File: config.mk
export PLATFORM = ihp-sg13g2
export DESIGN_NAME = div_unit
export DESIGN_NICKNAME = d
export VERILOG_FILES = /design/src/rtl/div_unit.sv
export SDC_FILE = /design/constraint.sdc
export NUM_CORES = 1
export LEC_CHECK = 0
export ABC_CLOCK_PERIOD_IN_PS = 4400
export BUFFER_PORTS_ARGS = -buffer_cell sg13g2_buf_2
export CAP_MARGIN = 20
export CORE_ASPECT_RATIO = 1.1
export CORE_MARGIN = 17
export CORE_UTILIZATION = 35
export CTS_BUF_LIST = sg13g2_buf_2 sg13g2_buf_4 sg13g2_buf_8
export DETAILED_ROUTE_END_ITERATION = 10
export PLACE_DENSITY_LB_ADDON = 0.25
export SKIP_CTS_REPAIR_TIMING = 1
export SYNTH_ARGS = -nofsm -noshare
export SYNTH_HDL_FRONTEND = slang
export SYNTH_SLANG_ARGS = --single-unit
File: constraint.sdc
create_clock -name clk -period 4.4 [get_ports clk]
set_input_delay 0.66 -clock clk [delete_from_list [all_inputs] [get_ports clk]]
set_output_delay 0.66 -clock clk [all_outputs]
set_load 0.05 [all_outputs]
File: src/rtl/div_unit.sv
// Iterative radix-2 restoring divide/remainder unit (RV64M DIV/REM and W variants).
// Optional DIV_SPECIAL_FASTPATH_EN: divide-by-zero and signed overflow skip the iterations.
module div_unit #(
    parameter int XLEN = 64
) (
    input  logic            clk,
    input  logic            rstn,
    input  logic            start,
    input  logic [2:0]      div_op,
    input  logic [XLEN-1:0] a,
    input  logic [XLEN-1:0] b,
    input  logic            flush,
    output logic            ready,
    output logic            busy,
    output logic            done,
    output logic [XLEN-1:0] res
);

    localparam int HALF = XLEN / 2;
    localparam int CW   = $clog2(XLEN) + 1;

    typedef enum logic [1:0] {IDLE, CALC, FIN} state_t;

    state_t          state_q, state_d;
    logic [CW-1:0]   cnt_q, cnt_d;
    logic [XLEN-1:0] quo_q, quo_d;
    logic [XLEN-1:0] rem_q, rem_d;
    logic [XLEN-1:0] dvs_q, dvs_d;
    logic [XLEN-1:0] dend_q, dend_d;
    logic            is_w_q, is_w_d;
    logic            is_rem_q, is_rem_d;
    logic            qneg_q, qneg_d;
    logic            rneg_q, rneg_d;
    logic            dz_q, dz_d;
    logic            ovf_q, ovf_d;
    logic            done_q, done_d;
    logic [XLEN-1:0] res_q, res_d;

    // Operand preparation at accept
    logic            op_w, op_rem, op_uns;
    logic [XLEN-1:0] a_ext, b_ext, a_abs, b_abs, a_dend;
    logic            sa, sb, acc_dz, acc_ovf;

    always_comb begin
        op_w   = div_op[2];
        op_rem = div_op[1];
        op_uns = div_op[0];
        if (op_w) begin
            a_ext = op_uns ? {{HALF{1'b0}}, a[HALF-1:0]} : {{HALF{a[HALF-1]}}, a[HALF-1:0]};
            b_ext = op_uns ? {{HALF{1'b0}}, b[HALF-1:0]} : {{HALF{b[HALF-1]}}, b[HALF-1:0]};
            a_dend = {{HALF{a[HALF-1]}}, a[HALF-1:0]};
            acc_ovf = !op_uns && (a[HALF-1:0] == {1'b1, {(HALF-1){1'b0}}}) && (b[HALF-1:0] == '1);
        end else begin
            a_ext  = a;
            b_ext  = b;
            a_dend = a;
            acc_ovf = !op_uns && (a == {1'b1, {(XLEN-1){1'b0}}}) && (b == '1);
        end
        sa     = !op_uns && a_ext[XLEN-1];
        sb     = !op_uns && b_ext[XLEN-1];
        a_abs  = sa ? (~a_ext + 1'b1) : a_ext;
        b_abs  = sb ? (~b_ext + 1'b1) : b_ext;
        acc_dz = (b_ext == '0);
    end

    // One restoring step: the shifted-in dividend bit comes from the top of quo_q
    logic [XLEN:0] trial;
    logic          step_ge;

    always_comb begin
        trial   = {rem_q, quo_q[XLEN-1]};
        step_ge = (trial >= {1'b0, dvs_q});
    end

    // Sign fixup and special-case substitution
    logic [XLEN-1:0] mag_q, sq, sr, pick;

    always_comb begin
        mag_q = is_w_q ? {{HALF{1'b0}}, quo_q[HALF-1:0]} : quo_q;
        sq    = qneg_q ? (~mag_q + 1'b1) : mag_q;
        sr    = rneg_q ? (~rem_q + 1'b1) : rem_q;
        pick  = is_rem_q ? sr : sq;
        if (dz_q) begin
            pick = is_rem_q ? dend_q : '1;
        end else if (ovf_q) begin
            pick = is_rem_q ? '0 : dend_q;
        end
    end

    always_comb begin
        state_d  = state_q;
        cnt_d    = cnt_q;
        quo_d    = quo_q;
        rem_d    = rem_q;
        dvs_d    = dvs_q;
        dend_d   = dend_q;
        is_w_d   = is_w_q;
        is_rem_d = is_rem_q;
        qneg_d   = qneg_q;
        rneg_d   = rneg_q;
        dz_d     = dz_q;
        ovf_d    = ovf_q;
        done_d   = 1'b0;
        res_d    = res_q;
        unique case (state_q)
            IDLE: begin
                if (start && !flush) begin
                    is_w_d   = op_w;
                    is_rem_d = op_rem;
                    qneg_d   = sa ^ sb;
                    rneg_d   = sa;
                    dz_d     = acc_dz;
                    ovf_d    = acc_ovf;
                    dend_d   = a_dend;
                    dvs_d    = b_abs;
                    rem_d    = '0;
                    quo_d    = op_w ? {a_abs[HALF-1:0], {HALF{1'b0}}} : a_abs;
                    cnt_d    = op_w ? CW'(HALF) : CW'(XLEN);
`ifdef DIV_SPECIAL_FASTPATH_EN
                    state_d  = (acc_dz || acc_ovf) ? FIN : CALC;
`else
                    state_d  = CALC;
`endif
                end
            end
            CALC: begin
                if (flush) begin
                    state_d = IDLE;
                end else begin
                    rem_d = step_ge ? XLEN'(trial - {1'b0, dvs_q}) : trial[XLEN-1:0];
                    quo_d = {quo_q[XLEN-2:0], step_ge};
                    cnt_d = cnt_q - 1'b1;
                    if (cnt_q == CW'(1)) begin
                        state_d = FIN;
                    end
                end
            end
            FIN: begin
                state_d = IDLE;
                if (!flush) begin
                    done_d = 1'b1;
                    res_d  = is_w_q ? {{HALF{pick[HALF-1]}}, pick[HALF-1:0]} : pick;
                end
            end
            default: state_d = IDLE;
        endcase
    end

    always_ff @(posedge clk or negedge rstn) begin
        if (!rstn) begin
            state_q  <= IDLE;
            cnt_q    <= '0;
            quo_q    <= '0;
            rem_q    <= '0;
            dvs_q    <= '0;
            dend_q   <= '0;
            is_w_q   <= 1'b0;
            is_rem_q <= 1'b0;
            qneg_q   <= 1'b0;
            rneg_q   <= 1'b0;
            dz_q     <= 1'b0;
            ovf_q    <= 1'b0;
            done_q   <= 1'b0;
            res_q    <= '0;
        end else begin
            state_q  <= state_d;
            cnt_q    <= cnt_d;
            quo_q    <= quo_d;
            rem_q    <= rem_d;
            dvs_q    <= dvs_d;
            dend_q   <= dend_d;
            is_w_q   <= is_w_d;
            is_rem_q <= is_rem_d;
            qneg_q   <= qneg_d;
            rneg_q   <= rneg_d;
            dz_q     <= dz_d;
            ovf_q    <= ovf_d;
            done_q   <= done_d;
            res_q    <= res_d;
        end
    end

    assign ready = (state_q == IDLE);
    assign busy  = (state_q != IDLE);
    assign done  = done_q;
    assign res   = res_q;

endmodule
File: ihp-sg13g2_excerpts/config.mk
# From ihp-sg13g2/config.mk (excerpt)
# A value set with ?= is a default, which the design's own settings replace.
export DONT_USE_CELLS += \
sg13g2_lgcp_1 \
sg13g2_sighold \
sg13g2_slgcp_1 \
sg13g2_dfrbp_2
export MIN_ROUTING_LAYER    ?= Metal2
export MAX_ROUTING_LAYER    ?= Metal5
File: ihp-sg13g2_excerpts/tech.lef
# From ihp-sg13g2/lef/sg13g2_tech.lef (excerpt)
LAYER Metal1
  TYPE ROUTING ;
  DIRECTION HORIZONTAL ;
  PITCH 0.42 ;
  WIDTH 0.16 ;
END Metal1
LAYER Metal2
  TYPE ROUTING ;
  DIRECTION VERTICAL ;
  PITCH 0.48 ;
  WIDTH 0.20 ;
END Metal2
LAYER Metal3
  TYPE ROUTING ;
  DIRECTION HORIZONTAL ;
  PITCH 0.42 ;
  WIDTH 0.20 ;
END Metal3
LAYER Metal4
  TYPE ROUTING ;
  DIRECTION VERTICAL ;
  PITCH 0.48 ;
  WIDTH 0.20 ;
END Metal4
LAYER Metal5
  TYPE ROUTING ;
  DIRECTION HORIZONTAL ;
  PITCH 0.42 ;
  WIDTH 0.20 ;
END Metal5
# From ihp-sg13g2/lef/sg13g2_stdcell.lef (excerpt)
SITE CoreSite
  CLASS CORE ;
  SIZE 0.48 BY 3.78 ;
END CoreSite
File: ihp-sg13g2_excerpts/setRC.tcl
# From ihp-sg13g2/setRC.tcl (excerpt)
# Resistance in kohm and capacitance in pF, per um of wire. Final timing uses extracted values instead.
set_layer_rc -layer Metal2 -resistance 2.53519E-03 -capacitance 1.69121E-04
set_layer_rc -layer Metal3 -resistance 1.54329E-03 -capacitance 1.82832E-04
set_layer_rc -layer Metal4 -resistance 6.31424E-04 -capacitance 1.66454E-04
set_layer_rc -layer Metal5 -resistance 6.84051E-04 -capacitance 8.57431E-05
set_wire_rc -signal -resistance 2.07259E-03 -capacitance 1.73072E-04
set_wire_rc -clock -resistance 2.48603E-03 -capacitance 1.44812E-04
File: ihp-sg13g2_excerpts/cells.lib
/* An excerpt, not the whole library; the values are those that the flow read. It holds, for a
   selection of cell families, the type with the most total area after synthesis of run 1. It also
   covers part of the worst setup path after layout of run 1. Some of that path's arcs have their
   delay table, in full. Everything else is left out. */
/* ihp-sg13g2/lib/sg13g2_stdcell_typ_1p20V_25C.lib */
library (sg13g2_stdcell_typ_1p20V_25C) {
  delay_model : table_lookup;
  capacitive_load_unit (1,pf);
  leakage_power_unit : "1pW";
  time_unit : "1ns";
  voltage_unit : "1V";
  nom_temperature : 25;
  nom_voltage : 1.2;
  operating_conditions (sg13g2_stdcell_typ_1p20V_25C) {
    process : 1;
    temperature : 25;
    voltage : 1.2;
  }
  lu_table_template (TIMING_DELAY_7x7ds1) {
    variable_1 : input_net_transition;
    variable_2 : total_output_net_capacitance;
  }
  cell (sg13g2_buf_1) {
    area : 7.2576;
    cell_leakage_power : 110.317;
    pin (X) {
      direction : "output";
      function : "A";
    }
    pin (A) {
      direction : "input";
      capacitance : 0.00226339;
    }
  }
  cell (sg13g2_buf_2) {
    area : 9.072;
    pin (X) {
      direction : "output";
      function : "A";
      timing () {
        related_pin : "A";
        timing_sense : positive_unate;
        timing_type : combinational;
        cell_fall (TIMING_DELAY_7x7ds1) {
          index_1 ("0.0186, 0.0966, 0.174, 0.3294, 0.6408, 1.263, 2.5074");
          index_2 ("0.001, 0.0468, 0.078, 0.1296, 0.216, 0.36, 0.6");
          values ( \
            "0.0610477, 0.122568, 0.157706, 0.215185, 0.311077, 0.470558, 0.736255", \
            "0.0973287, 0.160149, 0.195372, 0.252816, 0.348678, 0.508213, 0.773823", \
            "0.121182, 0.185907, 0.221283, 0.278717, 0.374545, 0.533945, 0.799671", \
            "0.154834, 0.224317, 0.259635, 0.317004, 0.4127, 0.572011, 0.837483", \
            "0.200369, 0.278554, 0.314848, 0.371552, 0.466412, 0.625818, 0.890958", \
            "0.25536, 0.348347, 0.386094, 0.442896, 0.537948, 0.696205, 0.961124", \
            "0.323575, 0.436744, 0.478766, 0.539276, 0.635419, 0.794093, 1.05872" \
          );
        }
      }
    }
    pin (A) {
      direction : "input";
      capacitance : 0.00261926;
    }
  }
  cell (sg13g2_dfrbpq_1) {
    area : 48.9888;
    cell_leakage_power : 510.516;
    pin (Q) {
      direction : "output";
      function : "IQ";
    }
    pin (CLK) {
      direction : "input";
      capacitance : 0.00276968;
    }
    pin (D) {
      direction : "input";
      capacitance : 0.00141962;
    }
    pin (RESET_B) {
      direction : "input";
      capacitance : 0.00508666;
    }
    ff (IQ,IQN) {
      clear : "RESET_B'";
      clocked_on : "CLK";
      next_state : "D";
    }
  }
  cell (sg13g2_mux2_1) {
    area : 18.144;
    pin (X) {
      direction : "output";
      function : "(!S*A0)+(S*A1)";
      timing () {
        related_pin : "A1";
        timing_sense : positive_unate;
        timing_type : combinational;
        cell_rise (TIMING_DELAY_7x7ds1) {
          index_1 ("0.0186, 0.0966, 0.174, 0.3294, 0.6408, 1.263, 2.5074");
          index_2 ("0.001, 0.0234, 0.039, 0.0648, 0.108, 0.18, 0.3");
          values ( \
            "0.0739772, 0.147182, 0.190821, 0.262339, 0.381917, 0.58114, 0.91278", \
            "0.10688, 0.181721, 0.225516, 0.297168, 0.416751, 0.61599, 0.948034", \
            "0.128941, 0.206308, 0.25024, 0.32202, 0.441679, 0.640791, 0.972701", \
            "0.160148, 0.242939, 0.28699, 0.358847, 0.478802, 0.678058, 1.00997", \
            "0.203497, 0.297555, 0.341776, 0.413615, 0.533619, 0.732956, 1.0646", \
            "0.258935, 0.371554, 0.417337, 0.490087, 0.608886, 0.808814, 1.13903", \
            "0.327581, 0.465905, 0.518083, 0.59248, 0.712915, 0.912528, 1.24421" \
          );
        }
      }
    }
    pin (A0) {
      direction : "input";
      capacitance : 0.00278055;
    }
    pin (A1) {
      direction : "input";
      capacitance : 0.00288461;
    }
    pin (S) {
      direction : "input";
      capacitance : 0.00505031;
    }
  }
  cell (sg13g2_nand2_1) {
    area : 7.2576;
    cell_leakage_power : 81.2456;
    pin (Y) {
      direction : "output";
      function : "!(A*B)";
    }
    pin (A) {
      direction : "input";
      capacitance : 0.00288593;
    }
    pin (B) {
      direction : "input";
      capacitance : 0.00297812;
    }
  }
  cell (sg13g2_o21ai_1) {
    area : 9.072;
    cell_leakage_power : 126.64;
    pin (Y) {
      direction : "output";
      function : "!((A1+A2)*B1)";
    }
    pin (A1) {
      direction : "input";
      capacitance : 0.00337155;
    }
    pin (A2) {
      direction : "input";
      capacitance : 0.0033406;
    }
    pin (B1) {
      direction : "input";
      capacitance : 0.00320963;
    }
  }
  cell (sg13g2_or2_1) {
    area : 9.072;
    pin (X) {
      direction : "output";
      function : "(A+B)";
      timing () {
        related_pin : "B";
        timing_sense : positive_unate;
        timing_type : combinational;
        cell_fall (TIMING_DELAY_7x7ds1) {
          index_1 ("0.0186, 0.0966, 0.174, 0.3294, 0.6408, 1.263, 2.5074");
          index_2 ("0.001, 0.0234, 0.039, 0.0648, 0.108, 0.18, 0.3");
          values ( \
            "0.0860163, 0.150795, 0.186651, 0.244755, 0.340859, 0.500857, 0.767174", \
            "0.117977, 0.183621, 0.219802, 0.277703, 0.373874, 0.533891, 0.800031", \
            "0.140645, 0.207804, 0.244218, 0.302437, 0.398807, 0.558768, 0.825166", \
            "0.173712, 0.24389, 0.280525, 0.338969, 0.435678, 0.595908, 0.862273", \
            "0.219241, 0.296161, 0.333912, 0.39195, 0.488291, 0.648049, 0.914875", \
            "0.278542, 0.368128, 0.406942, 0.465618, 0.561354, 0.720658, 0.987016", \
            "0.355177, 0.464747, 0.507278, 0.568846, 0.667107, 0.827075, 1.09223" \
          );
        }
      }
    }
    pin (A) {
      direction : "input";
      capacitance : 0.00246875;
    }
    pin (B) {
      direction : "input";
      capacitance : 0.00229712;
    }
  }
  cell (sg13g2_xnor2_1) {
    area : 14.5152;
    cell_leakage_power : 194.767;
    pin (Y) {
      direction : "output";
      function : "!(A^B)";
    }
    pin (A) {
      direction : "input";
      capacitance : 0.00562179;
    }
    pin (B) {
      direction : "input";
      capacitance : 0.00508831;
    }
  }
}
# Word level (Yosys, flattened, before mapping)
# Cells that the tools add are included.
[word_totals] register_bits=336 input_bits=135 out_inout_bits=67
[op_classes] n_addsub=6 order_cmp=1 eq_ne=10 mux=35 n_bitwise=6 reduce_logical=17
[ops] cell="$mux 64" n=22
[ops] cell="$add 64x1->64 const B" n=4
[ops] cell="$not 64->64" n=4
[ops] cell="$pmux 64 s2" n=2
[ops] cell="$eq 64x64->1 const B" n=2
[ops] cell="$ge 65x64->1" n=1
[ops] cell="$eq 32x32->1 const B" n=2
[ops] cell="$logic_not 64->1" n=1
[ops] cell="$sub 64x64->64" n=1
[ops] cell="$mux 7" n=3
[ops] cell="$pmux 7 s2" n=1
[ops] cell="$eq 7x1->1 const B" n=1
[ops] cell="$logic_and 1x1->1" n=7
[ops] cell="$sub 7x1->7 const B" n=1
[ops] cell="$mux 2" n=3
[ops] cell="$reduce_and 2->1" n=3
[ops] cell="$pmux 2 s2" n=1
[ops] cell="$reduce_bool 2->1" n=2
[ops] cell="$mux 1" n=3
[ops] cell="$ne 3x3->1 const B" n=1
[ops] cell="$reduce_and 3->1" n=1
[ops] cell="$eq 2x1->1 const B" n=1
[ops] cell="$eq 2x2->1 const B" n=1
[ops] cell="$logic_not 1->1" n=2
[ops] cell="other kinds (5)" n=5

# Logic depth before layout (Yosys ltp)
# Gate-level depths: netlist of run 1.
[logic_depth] depth_word=8 ltp_mapped=24

# Worst setup path after synthesis of run 1
# OpenSTA, ideal clock, no wires.
[synth_timing] kind="input -> register" startpoint="input b[0]" endpoint="register dvs_q[63]" arrival_time_ps=3384 path_slack_ps=897 path_stages=23 path_buffers=8 path_cell_list="buf_8 -> nor4_2 -> and4_1 -> buf_2 -> and4_1 -> buf_8 -> nand4_1 -> nor4_2 -> and4_1 -> nor2b_2 -> buf_8 -> nand4_1 -> or2_1 -> buf_4 -> or4_1 -> buf_4 -> nor4_2 -> nand2b_2 -> buf_8 -> or2_1 -> buf_4 -> o21ai_1 -> mux2_1"
[synth_via] elab_chain_len=5
[synth_rtl] item="start: declaration" line="11" rtl="input logic [XLEN-1:0] b,"
[synth_rtl] item="$mux 64" line="50" rtl="b_ext = op_uns ? {{HALF{1'b0}}, b[HALF-1:0]} : {{HALF{b[HALF-1]}}, b[HALF-1:0]};"
[synth_rtl] item="$mux 64 (*)" line="48" rtl="if (op_w) begin"
[synth_rtl] item="$not 64->64 (*)" line="62" rtl="b_abs = sb ? (~b_ext + 1'b1) : b_ext;"
[synth_rtl] item="$add 64x1->64 (*)" line="62"
[synth_rtl] item="$mux 64 (*)" line="62"
[synth_rtl] item="end signal: assignment" line="170" rtl="dvs_q <= dvs_d;"
[synth_rtl] item="end: declaration" line="28" rtl="logic [XLEN-1:0] dvs_q, dvs_d;"
# Mark *: on every way between the ends. The rest lies on a longest branch, timed or not.
# A chain may end at the register's enable or synchronous reset.

# Worst setup path in the final report of run 1
# Ends and elaborated chain as after synthesis.

# Cells and area after synthesis of run 1, for the excerpt's cell types
[synth_cell_usage] cell="dfrbpq_1" n=336 area_um2=16460.2
[synth_cell_usage] cell="o21ai_1" n=488 area_um2=4427.1
[synth_cell_usage] cell="xnor2_1" n=253 area_um2=3672.3
[synth_cell_usage] cell="buf_1" n=444 area_um2=3222.4
[synth_cell_usage] cell="nand2_1" n=419 area_um2=3040.9
[synth_cell_usage] cell="mux2_1" n=61 area_um2=1106.8
[synth_cell_usage] cell="or2_1" n=48 area_um2=435.5
[synth_cell_usage] cell="buf_2" n=43 area_um2=390.1
[synth_cell_usage] cell="other types (27)" n=1674 area_um2=16238.8
[synth_cell_usage] cell="total" n=3766 area_um2=48994.2

# Worst setup path after layout of run 1, arc by arc
# With extracted wires. A load is pins plus wire; the timer also models wire resistance, so a delay can differ from the table's value at that load.
[layout_path_start] kind="input -> register" port_arrival_ns=0.6600
[layout_path_arcs] cell="buf_2" pins="A to X" edge_in_out="fall to fall" input_wire_delay_ns=0.0000 input_slew_ns=0.0000 load_pF=0.0290 cell_delay_ns=0.0897 out_arrival_ns=0.7497
[layout_path_arcs] cell="nor4_2" pins="A to Y" edge_in_out="fall to rise" input_wire_delay_ns=0.0002 input_slew_ns=0.0557 load_pF=0.0125 cell_delay_ns=0.1924 out_arrival_ns=0.9423
[layout_path_arcs] cell="and4_1" pins="D to X" edge_in_out="rise to rise" input_wire_delay_ns=0.0001 input_slew_ns=0.1614 load_pF=0.0123 cell_delay_ns=0.2270 out_arrival_ns=1.1694
[layout_path_arcs] cell="and4_1" pins="D to X" edge_in_out="rise to rise" input_wire_delay_ns=0.0002 input_slew_ns=0.0732 load_pF=0.0126 cell_delay_ns=0.2020 out_arrival_ns=1.3716
[layout_path_arcs] cell="nand4_1" pins="D to Y" edge_in_out="rise to fall" input_wire_delay_ns=0.0002 input_slew_ns=0.0737 load_pF=0.0129 cell_delay_ns=0.1966 out_arrival_ns=1.5684
[layout_path_arcs] cell="nor4_2" pins="D to Y" edge_in_out="fall to rise" input_wire_delay_ns=0.0001 input_slew_ns=0.1709 load_pF=0.0153 cell_delay_ns=0.1934 out_arrival_ns=1.7619
[layout_path_arcs] cell="and4_1" pins="C to X" edge_in_out="rise to rise" input_wire_delay_ns=0.0001 input_slew_ns=0.1947 load_pF=0.0122 cell_delay_ns=0.2326 out_arrival_ns=1.9946
[layout_path_arcs] cell="nor2b_2" pins="B_N to Y" edge_in_out="rise to rise" input_wire_delay_ns=0.0002 input_slew_ns=0.0739 load_pF=0.0219 cell_delay_ns=0.1671 out_arrival_ns=2.1619
[layout_path_arcs] cell="nand4_1" pins="A to Y" edge_in_out="rise to fall" input_wire_delay_ns=0.0003 input_slew_ns=0.1087 load_pF=0.0263 cell_delay_ns=0.2970 out_arrival_ns=2.4592
[layout_path_arcs] cell="or2_1" pins="B to X" edge_in_out="fall to fall" input_wire_delay_ns=0.0010 input_slew_ns=0.3278 load_pF=0.0139 cell_delay_ns=0.2138 out_arrival_ns=2.6740
[layout_path_arcs] cell="or4_1" pins="A to X" edge_in_out="fall to fall" input_wire_delay_ns=0.0002 input_slew_ns=0.0662 load_pF=0.0379 cell_delay_ns=0.3271 out_arrival_ns=3.0013
[layout_path_arcs] cell="nor4_2" pins="A to Y" edge_in_out="fall to rise" input_wire_delay_ns=0.0010 input_slew_ns=0.1467 load_pF=0.0155 cell_delay_ns=0.2349 out_arrival_ns=3.2372
[layout_path_arcs] cell="nand2b_2" pins="B to Y" edge_in_out="rise to fall" input_wire_delay_ns=0.0003 input_slew_ns=0.1890 load_pF=0.0395 cell_delay_ns=0.1870 out_arrival_ns=3.4245
[layout_path_arcs] cell="or2_1" pins="A to X" edge_in_out="fall to fall" input_wire_delay_ns=0.0008 input_slew_ns=0.1611 load_pF=0.0162 cell_delay_ns=0.1844 out_arrival_ns=3.6096
[layout_path_arcs] cell="o21ai_1" pins="A1 to Y" edge_in_out="fall to rise" input_wire_delay_ns=0.0000 input_slew_ns=0.0678 load_pF=0.0059 cell_delay_ns=0.1197 out_arrival_ns=3.7294
[layout_path_arcs] cell="mux2_1" pins="A1 to X" edge_in_out="rise to rise" input_wire_delay_ns=0.0001 input_slew_ns=0.0969 load_pF=0.0032 cell_delay_ns=0.1142 out_arrival_ns=3.8436
[layout_capture] arrival_time_ns=3.8437 required_time_ns=4.6147 path_slack_ns=0.7710

==> flow_summary.ini, run 1 <==
[sta]
slew_violations = 0
drv_fanout = 0
clock_skew_ns = 0.0177
setup-tns-final_ns = 0
worstMarginPinSlew_ns = 0.779
finalWorstSetupSlack_ns = 0.771
layout_worst_path_cycle_share = 0.825
max_freq_ghz = 0.276
final-hold-violation-count = 0
rsz0062_at_grt = false
setup-violations-final = 0
slew-limit-headroom = 0.689
fin_crit_ns = 3.63

[yosys]
ys_seq_elements = 336
synth_top_area_share = 0.336
synth.distinct_cells = 35
synth_nets = 3901
syn_avg_cell_area_sq_um = 13.0
yosys_warnings = 1
ys_dominant_reg_cell = dfrbpq_1
synth_top_area_cell = dfrbpq_1
ys_seq_area_frac = 0.336
synth_area_leaders = dfrbpq_1 (34%), o21ai_1 (9.0%), xnor2_1 (7.5%)
synth_cells = 3766
synth_area_sq_mm = 0.0490

[pwr]
p_sw_uw = 4880
power_frac_comb = 0.398
seqPwrFrac = 0.465
total_power_uw = 13300
ir_worst_vdd_v = 0.00544
internal-power_uw = 8430
power_leakage_uw = 5.66
p_sw_frac = 0.367
p_clk_frac = 0.136
powerDensity_mw_per_mm2 = 262

[clock_network]
htree_levels = 3
clk_path_buf_depth = 3
clk_pin_slew_ns = 0.03
cts_root_buf = buf_8
insertion_delay_ns = 0.34
clock-sinks = 336
cts_tree = done
cts_buffers = 51

[floorplan]
die_w_um = 391
start_util = 0.353
rows = 103
die_h_um = 426
taps = 0
boundaryPins = 202
die_area_sq_mm = 0.167
core_sq_mm = 0.139

[setup_path]
cp_cell_sequence = buf_2 > nor4_2 > and4_1 > and4_1 > nand4_1 > nor4_2 > and4_1 > nor2b_2 > nand4_1 > or2_1 > or4_1 > nor4_2 > nand2b_2 > or2_1 > o21ai_1 > mux2_1
cpLargestDelayFamily = simple AND/OR/NAND/NOR gates
cp.arrival_ns = 3.84
end_kind = register
crit_type = in -> reg
ff2ff_path_depth = 16
critPathLaunchType = input pin
reg2reg_to = res[63]
max_stage_delay_ns = 0.33
cp_data_required_time_ns = 4.61
crit_slowest_cell = or4_1
crit-reg2reg-launch = rem_q[8]
rrSetupSlack_ns = 0.85
crit_buf_inv = 1
cp_max_fo = 8

[placed_design]
hpwl_mm = 111
pre_cts_slack_ns = 0.439
place_area_sq_mm = 0.0495
io_buffer_count = 201
place.gp.congestion = 0.517

[layout]
finish.utilization = 0.366
antennaDiodeCount = 0
final_area_sq_mm = 0.0508
fin_nets = 3999
fill_cells = 9156
drive_gt1_frac = 0.0729
syn_to_final_growth_pct = 3.71

[hold_path]
hp-start = res[19]
min_path_type = reg -> reg
min_delay_worst_endpoint = res[19]
min_path_cells = 2

[routing]
vias = 26200
drc = 0
drt-total-wl_mm = 135
ant_nets = 0
initialDrtViolationCount = 1704
wl_metal4_mm = 6.49
wl_per_cell_um = 34.9
metal3_wirelength_mm = 65.4
drtPass1Iterations = 5
drt-metal2-wl_mm = 62.9
vias_per_cell = 6.76

[global_route]
grt_max_degree = 9
antenna_found_initial = 1
overflow = 0
track_usage = 0.103
grt_pass1_wl_mm = 197
grt_pass1_vias = 26000

[run]
drv_cap = 0

[outcome]
status = completed
==> cell usage in the layout, fill, tap and decap left out, types with 5 or more instances in the layout <==
cell	count
or4_1	14
xor2_1	96
nand2b_1	151
buf_8	57
nor4_2	8
nand3b_1	17
mux2_1	61
inv_1	116
nor2b_1	110
a22oi_1	98
and3_1	8
a221oi_1	81
xnor2_1	253
nor3_1	112
a21oi_1	266
dfrbpq_1	336
and4_1	5
or2_1	48
buf_1	341
nand3_1	43
nor4_1	46
and2_1	32
a21o_1	59
nand2_1	419
o21ai_1	488
nand4_1	38
or3_1	23
buf_2	205
nor2_1	325
==> cells by family after synthesis <==
| group | share of synthesized area |
|---|---|
| AO/OA/AOI/OAI | 0.201 |
| XOR/XNOR | 0.103 |
| buffers and inverters | 0.0923 |
| flip-flops | 0.336 |
| multiplexers | 0.0226 |
| AND/OR/NAND/NOR | 0.245 |
==> synthesized netlist by cell type, types with 43 or more instances <==
cell and instances:
buf_2 43, a221oi_1 81, nand2b_1 151, a22oi_1 98, a21o_1 59, nor3_1 112
nand2_1 419, nor2_1 325, or2_1 48, nor2b_1 110, xor2_1 96, a21oi_1 266
nor4_1 46, buf_1 444, xnor2_1 253, o21ai_1 488, mux2_1 61, dfrbpq_1 336
nand3_1 43, inv_1 116
==> area by class of cell <==
| cell class | count | area, sq um | share of cell area |
|---|---|---|---|
| Timing Repair Buffer | 548 | 4360 | 0.0859 |
| Clock buffer | 57 | 1340 | 0.0265 |
| Multi-Input combinational cell | 2811 | 28000 | 0.551 |
| Sequential cell | 336 | 16500 | 0.324 |
| Inverter | 116 | 631 | 0.0124 |
==> power by group through the flow <==
stage | sequential [uW] | combinational (uW) | clock, uW
CTS | 6190 | 5260 | 1820
global placement | 6230 | 5210 | 0
detailed placement | 6230 | 5220 | 0
floorplan | 5820 | 4240 | 0
finish | 6200 | 5300 | 1820
global route | 6310 | 5850 | 1940
==> tightest hold or removal path, stage by stage (launching register included) <==
cell      delay (ns)
dfrbpq_1        0.18
nand2_1         0.04
o21ai_1         0.04
==> layer usage <==
| metal | vias up | GRT usage | part of all wire |
|---|---|---|---|
| Metal5 | - | 0 | 0.0014 |
| Metal1 | 13000 | - | - |
| Metal2 | 12300 | 0.231 | 0.47 |
| Metal4 | 21 | 0.00367 | 0.048 |
| Metal3 | 792 | 0.180 | 0.48 |
==> stage by stage <==
stage	hold slack (ns)	cells
after global placement	0.273	3811
after CTS	0.294	3868
final	0.288	3868
after detailed placement	0.278	3811
after floorplan	0.270	3766
after global routing	0.309	3868
==> state kept, by name, indices dropped and copies added (netlist names) <==
name	count
quo_q	64
res	64
dvs_q	64
dend_q	64
rneg_q	1
is_w_q	1
dz_q	1
is_rem_q	1
qneg_q	1
rem_q	64
done	1
state_q	2
cnt_q	7
ovf_q	1
==> worst max-delay path by stage <==
stage / startpoint / to / slack (ns) / cells after the start
3_3_place_gp: b[0] / dvs_q[60] / 0.51 / 17
3_5_place_dp: b[0] / dvs_q[61] / 0.44 / 17
2_1_floorplan: b[0] / dvs_q[63] / 0.90 / 23
6_report: b[0] / dvs_q[63] / 0.77 / 16
4_1_cts: b[0] / dvs_q[63] / 0.84 / 16
5_1_grt: rem_q[8] / res[63] / 0.53 / 16
Power figures use the tool's default switching activity.
==> run 2, diff against run 1 <==
Settings changed: ABC_CLOCK_PERIOD_IN_PS 4400 to 3710.
Clock period 4.4 ns to 3.71 ns, I/O delays scaled along.
==> run 2 against run 1 <==
Net effect: worst hold slack gained 0.0023 ns; sequential cell count stayed put; largest cell class unchanged; cell count is 0.83% higher; critical path type is now reg -> reg; clock power rose by 19%; count of clock-buffer cells in the layout did not move.
==> flow_summary.ini, run 2 (same netlist as run 1, synthesis figures left out) <==
[outcome]
status = completed

[sta]
fin_crit_ns = 3.41
final-hold-violation-count = 0
setup-tns-final_ns = 0
slew_violations = 0
rsz0062_at_grt = false
drv_fanout = 0
layout_worst_path_cycle_share = 0.919
worstMarginPinSlew_ns = 0.805
setup-violations-final = 0
clock_skew_ns = 0.0190
max_freq_ghz = 0.293
slew-limit-headroom = 0.679

[hold_path]
min_path_type = reg -> reg

[setup_path]
cp.arrival_ns = 3.62
critPathLaunchType = register
cp_data_required_time_ns = 3.92
cpMostUsedCell = or3_1
end_kind = register
crit_slowest_cell = nand4_1
crit_type = reg -> reg
rrSetupSlack_ns = 0.30
cp_max_fo = 7
cpLargestDelayFamily = simple AND/OR/NAND/NOR gates
cp_cell_sequence = nor4_1 > nand4_1 > nor4_2 > nand4_1 > or4_1 > or3_1 > or3_1 > or4_1 > or3_1 > or3_1 > or4_1 > o21ai_1 > xnor2_1 > a221oi_1 > nor2_1
max_stage_delay_ns = 0.32
crit_buf_inv = 0

[floorplan]
rows = 103
core_sq_mm = 0.139
die_w_um = 391
taps = 0
start_util = 0.353
boundaryPins = 202
die_h_um = 426
die_area_sq_mm = 0.167

[layout]
antennaDiodeCount = 0
drive_gt1_frac = 0.0746
layout_common_cells = o21ai_1 (488), nand2_1 (419), buf_1 (358), dfrbpq_1 (336), nor2_1 (325)
syn_to_final_growth_pct = 4.26
final_area_sq_mm = 0.0511
final_common_cell = o21ai_1
fin_nets = 4025

[placed_design]
place_area_sq_mm = 0.0497
hpwl_mm = 112
place.gp.congestion = 0.517
io_buffer_count = 201

[routing]
drt-total-wl_mm = 136
metal3_wirelength_mm = 66.0
wl_per_cell_um = 34.8
vias = 26300
initialDrtViolationCount = 1612
ant_nets = 0
drtPass1Iterations = 5
wl_metal4_mm = 6.04
vias_per_cell = 6.73
drc = 0
drt-metal2-wl_mm = 63.4

[run]
drv_cap = 0

[clock_network]
cts_root_buf = buf_8
cts_buffers = 52
clk_pin_slew_ns = 0.04
clk_path_buf_depth = 3
insertion_delay_ns = 0.34
htree_levels = 3
clock-sinks = 336
cts_tree = done

[pwr]
seqPwrFrac = 0.463
p_sw_frac = 0.365
power_leakage_uw = 5.64
ir_worst_vdd_v = 0.0177
power_frac_comb = 0.401
p_sw_uw = 5790
total_power_uw = 15800
internal-power_uw = 10000
powerDensity_mw_per_mm2 = 310
p_clk_frac = 0.137

[global_route]
overflow = 0
grt_max_degree = 9
track_usage = 0.103
antenna_found_initial = 1
grt_pass1_vias = 26200
grt_pass1_wl_mm = 198
==> run 2: changes by cell type in the layout (fill, tap and decap cells not counted) <==
| cell | before | now |
|---|---|---|
| inv_2 | 0 | 1 |
| inv_1 | 116 | 122 |
| buf_1 | 341 | 358 |
| buf_2 | 205 | 210 |
| buf_4 | 2 | 3 |
| buf_8 | 57 | 59 |
==> run 2: path summary, 6_finish.rpt <==
check | start | end | cells after the start
setup / recovery | rem_q[10] | res[63] | 15
min in group asynchronous | rstn | quo_q[5] | 1
hold / removal | res[27] | res[27] | 2
setup reg to reg | rem_q[10] | res[63] | 15
hold reg to reg | res[27] | res[27] | 2
max in group asynchronous | rstn | res[19] | 5
==> run 2: power by group through the flow <==
| stage | Combinational (uW) | Sequential, uW | Clock [uW] |
|---|---|---|---|
| after floorplan | 5030 | 6900 | 0 |
| after global routing | 7010 | 7460 | 2310 |
| final | 6350 | 7330 | 2170 |
| after CTS | 6320 | 7320 | 2170 |
| after global placement | 6270 | 7370 | 0 |
| after detailed placement | 6280 | 7370 | 0 |
==> run 2: per-stage QoR <==
stage | utilization | hold WS [ns] | std cells | setup slack (ns)
2_1_floorplan | - | 0.270 | 3766 | 0.311
3_3_place_gp | 0.358 | 0.279 | 3836 | 0.234
3_5_place_dp | 0.358 | 0.278 | 3836 | 0.161
4_1_cts | 0.368 | 0.292 | 3900 | 0.352
5_1_grt | 0.368 | 0.308 | 3900 | 0.0989
6_report | 0.368 | 0.290 | 3900 | 0.302
==> run 2: tightest hold or removal path, delay by kind of cell, from the launching register on <==
kind | cells | cell delay (ns)
flip-flops | 1 | 0.18
AND/OR/NAND/NOR | 1 | 0.04
AO/OA/AOI/OAI | 1 | 0.04
==> run 2: layer usage <==
| metal | GRT usage | share of wire | up-vias |
|---|---|---|---|
| Metal4 | 0.00432 | 0.045 | 25 |
| Metal1 | - | - | 13100 |
| Metal5 | 0 | 0.0013 | - |
| Metal2 | 0.233 | 0.47 | 12400 |
| Metal3 | 0.180 | 0.49 | 722 |
==> run 2: area by class of cell <==
type	count	area, sq um
Fill cell	9207	87600
Multi-Input combinational cell	2811	28000
Sequential cell	336	16500
Timing Repair Buffer	573	4590
Clock buffer	57	1340
Inverter	116	631
Clock inverter	7	39.9
==> run 3, diff against run 2 <==
Settings changed: RECOVER_POWER set to 25.
==> run 3 against run 2 <==
Net effect: sequential cell count unchanged; die area unchanged; combinational power about the same; via count increased by 0.29%; global-route usage unchanged; register-to-register slack about the same; largest cell class unchanged.
==> flow_summary.ini, run 3 (same netlist as run 1, synthesis figures left out) <==
[floorplan]
rows = 103
start_util = 0.353
taps = 0
boundaryPins = 202
die_w_um = 391
die_h_um = 426
core_sq_mm = 0.139
die_area_sq_mm = 0.167

[routing]
drt-total-wl_mm = 136
ant_nets = 0
drtPass1Iterations = 5
wl_per_cell_um = 34.8
drc = 0
wl_metal4_mm = 6.37
metal3_wirelength_mm = 66.1
drt-metal2-wl_mm = 63.1
vias_per_cell = 6.75
initialDrtViolationCount = 1613
vias = 26300

[sta]
setup-tns-final_ns = 0
clock_skew_ns = 0.0208
slew-limit-headroom = 0.684
drv_fanout = 0
final-hold-violation-count = 0
fin_crit_ns = 3.40
layout_worst_path_cycle_share = 0.916
finalWorstSetupSlack_ns = 0.311
max_freq_ghz = 0.294
setup-violations-final = 0
slew_violations = 0
rsz0062_at_grt = false
worstMarginPinSlew_ns = 0.793

[clock_network]
clk_path_buf_depth = 3
cts_buffers = 52
clock-sinks = 336
cts_tree = done
cts_root_buf = buf_8
insertion_delay_ns = 0.34
htree_levels = 3
clk_pin_slew_ns = 0.04

[setup_path]
cp_max_fo = 7
end_kind = register
cpMostUsedCell = or3_1
cp_cell_sequence = nor4_1 > nand4_1 > nor4_2 > nand4_1 > or4_1 > or3_1 > or3_1 > or4_1 > or3_1 > or3_1 > or4_1 > o21ai_1 > xnor2_1 > a221oi_1 > nor2_1
critPathLaunchType = register
max_stage_delay_ns = 0.32
crit_type = reg -> reg
cp.arrival_ns = 3.61
cp_data_required_time_ns = 3.92
rrSetupSlack_ns = 0.31
crit_slowest_cell = nand4_1

[global_route]
grt_pass1_wl_mm = 198
track_usage = 0.103
antenna_found_initial = 1
grt_pass1_vias = 26200
overflow = 0
grt_max_degree = 9

[placed_design]
io_buffer_count = 201
place.gp.congestion = 0.517
pre_cts_slack_ns = 0.161
hpwl_mm = 112

[layout]
layout_common_cells = o21ai_1 (488), nand2_1 (419), buf_1 (363), dfrbpq_1 (336), nor2_1 (325)
drive_gt1_frac = 0.0733
fill_cells = 9208
antennaDiodeCount = 0
fin_nets = 4025
final_common_cell = o21ai_1
syn_to_final_growth_pct = 4.24

[pwr]
power_leakage_uw = 5.64
powerDensity_mw_per_mm2 = 310
ir_worst_vdd_v = 0.0180

[outcome]
status = completed

[run]
drv_cap = 0

[hold_path]
min_path_type = reg -> reg
==> run 3: power by group <==
part	switching, uW	total, uW	internal (uW)
logic	3780	6340	2560
registers	977	7330	6350
clock network	1020	2160	1140
total	5780	15800	10000
==> run 3: final timing paths <==
path / startpoint / endpoint / cells after the start
min in group asynchronous: rstn / quo_q[5] / 1
max in group asynchronous: rstn / dvs_q[62] / 5
hold reg to reg: res[27] / res[27] / 2
setup reg to reg: rem_q[10] / res[63] / 15
hold / removal: res[27] / res[27] / 2
setup / recovery: rem_q[10] / res[63] / 15
==> run 3: routing by layer <==
layer,share of wire,track usage,vias to the layer above
Metal2,0.47,0.233,12400
Metal5,0.00068,0,-
Metal1,-,-,13100
Metal3,0.49,0.180,754
Metal4,0.047,0.00432,14
==> run 3: critical path: cells and delay by family, from the launching register on <==
family / cells / cell delay (ns)
and+or+nand+nor: 12 / 2.62
xor gates and xnor gates: 1 / 0.09
DFF: 1 / 0.26
AOI/OAI and AO/OA: 2 / 0.28
==> run 3: layout make-up <==
cell class | instances | area (sq um) | area share
Multi-Input combinational cell | 2811 | 28000 | 0.549
Timing Repair Buffer | 573 | 4580 | 0.0898
Clock inverter | 7 | 39.9 | 0.000781
Clock buffer | 57 | 1340 | 0.0263
Sequential cell | 336 | 16500 | 0.322
Inverter | 116 | 631 | 0.0124
==> run 3: through the flow <==
step	cells	util	total power, uW	hold slack (ns)	cell area, sq um
3_3_place_gp	3836	0.358	13600	0.279	49700
3_5_place_dp	3836	0.358	13700	0.278	49700
2_1_floorplan	3766	-	11900	0.270	49000
4_1_cts	3900	0.368	15800	0.292	51100
5_1_grt	3900	0.368	16800	0.308	51100
6_report	3900	0.368	15800	0.290	51100
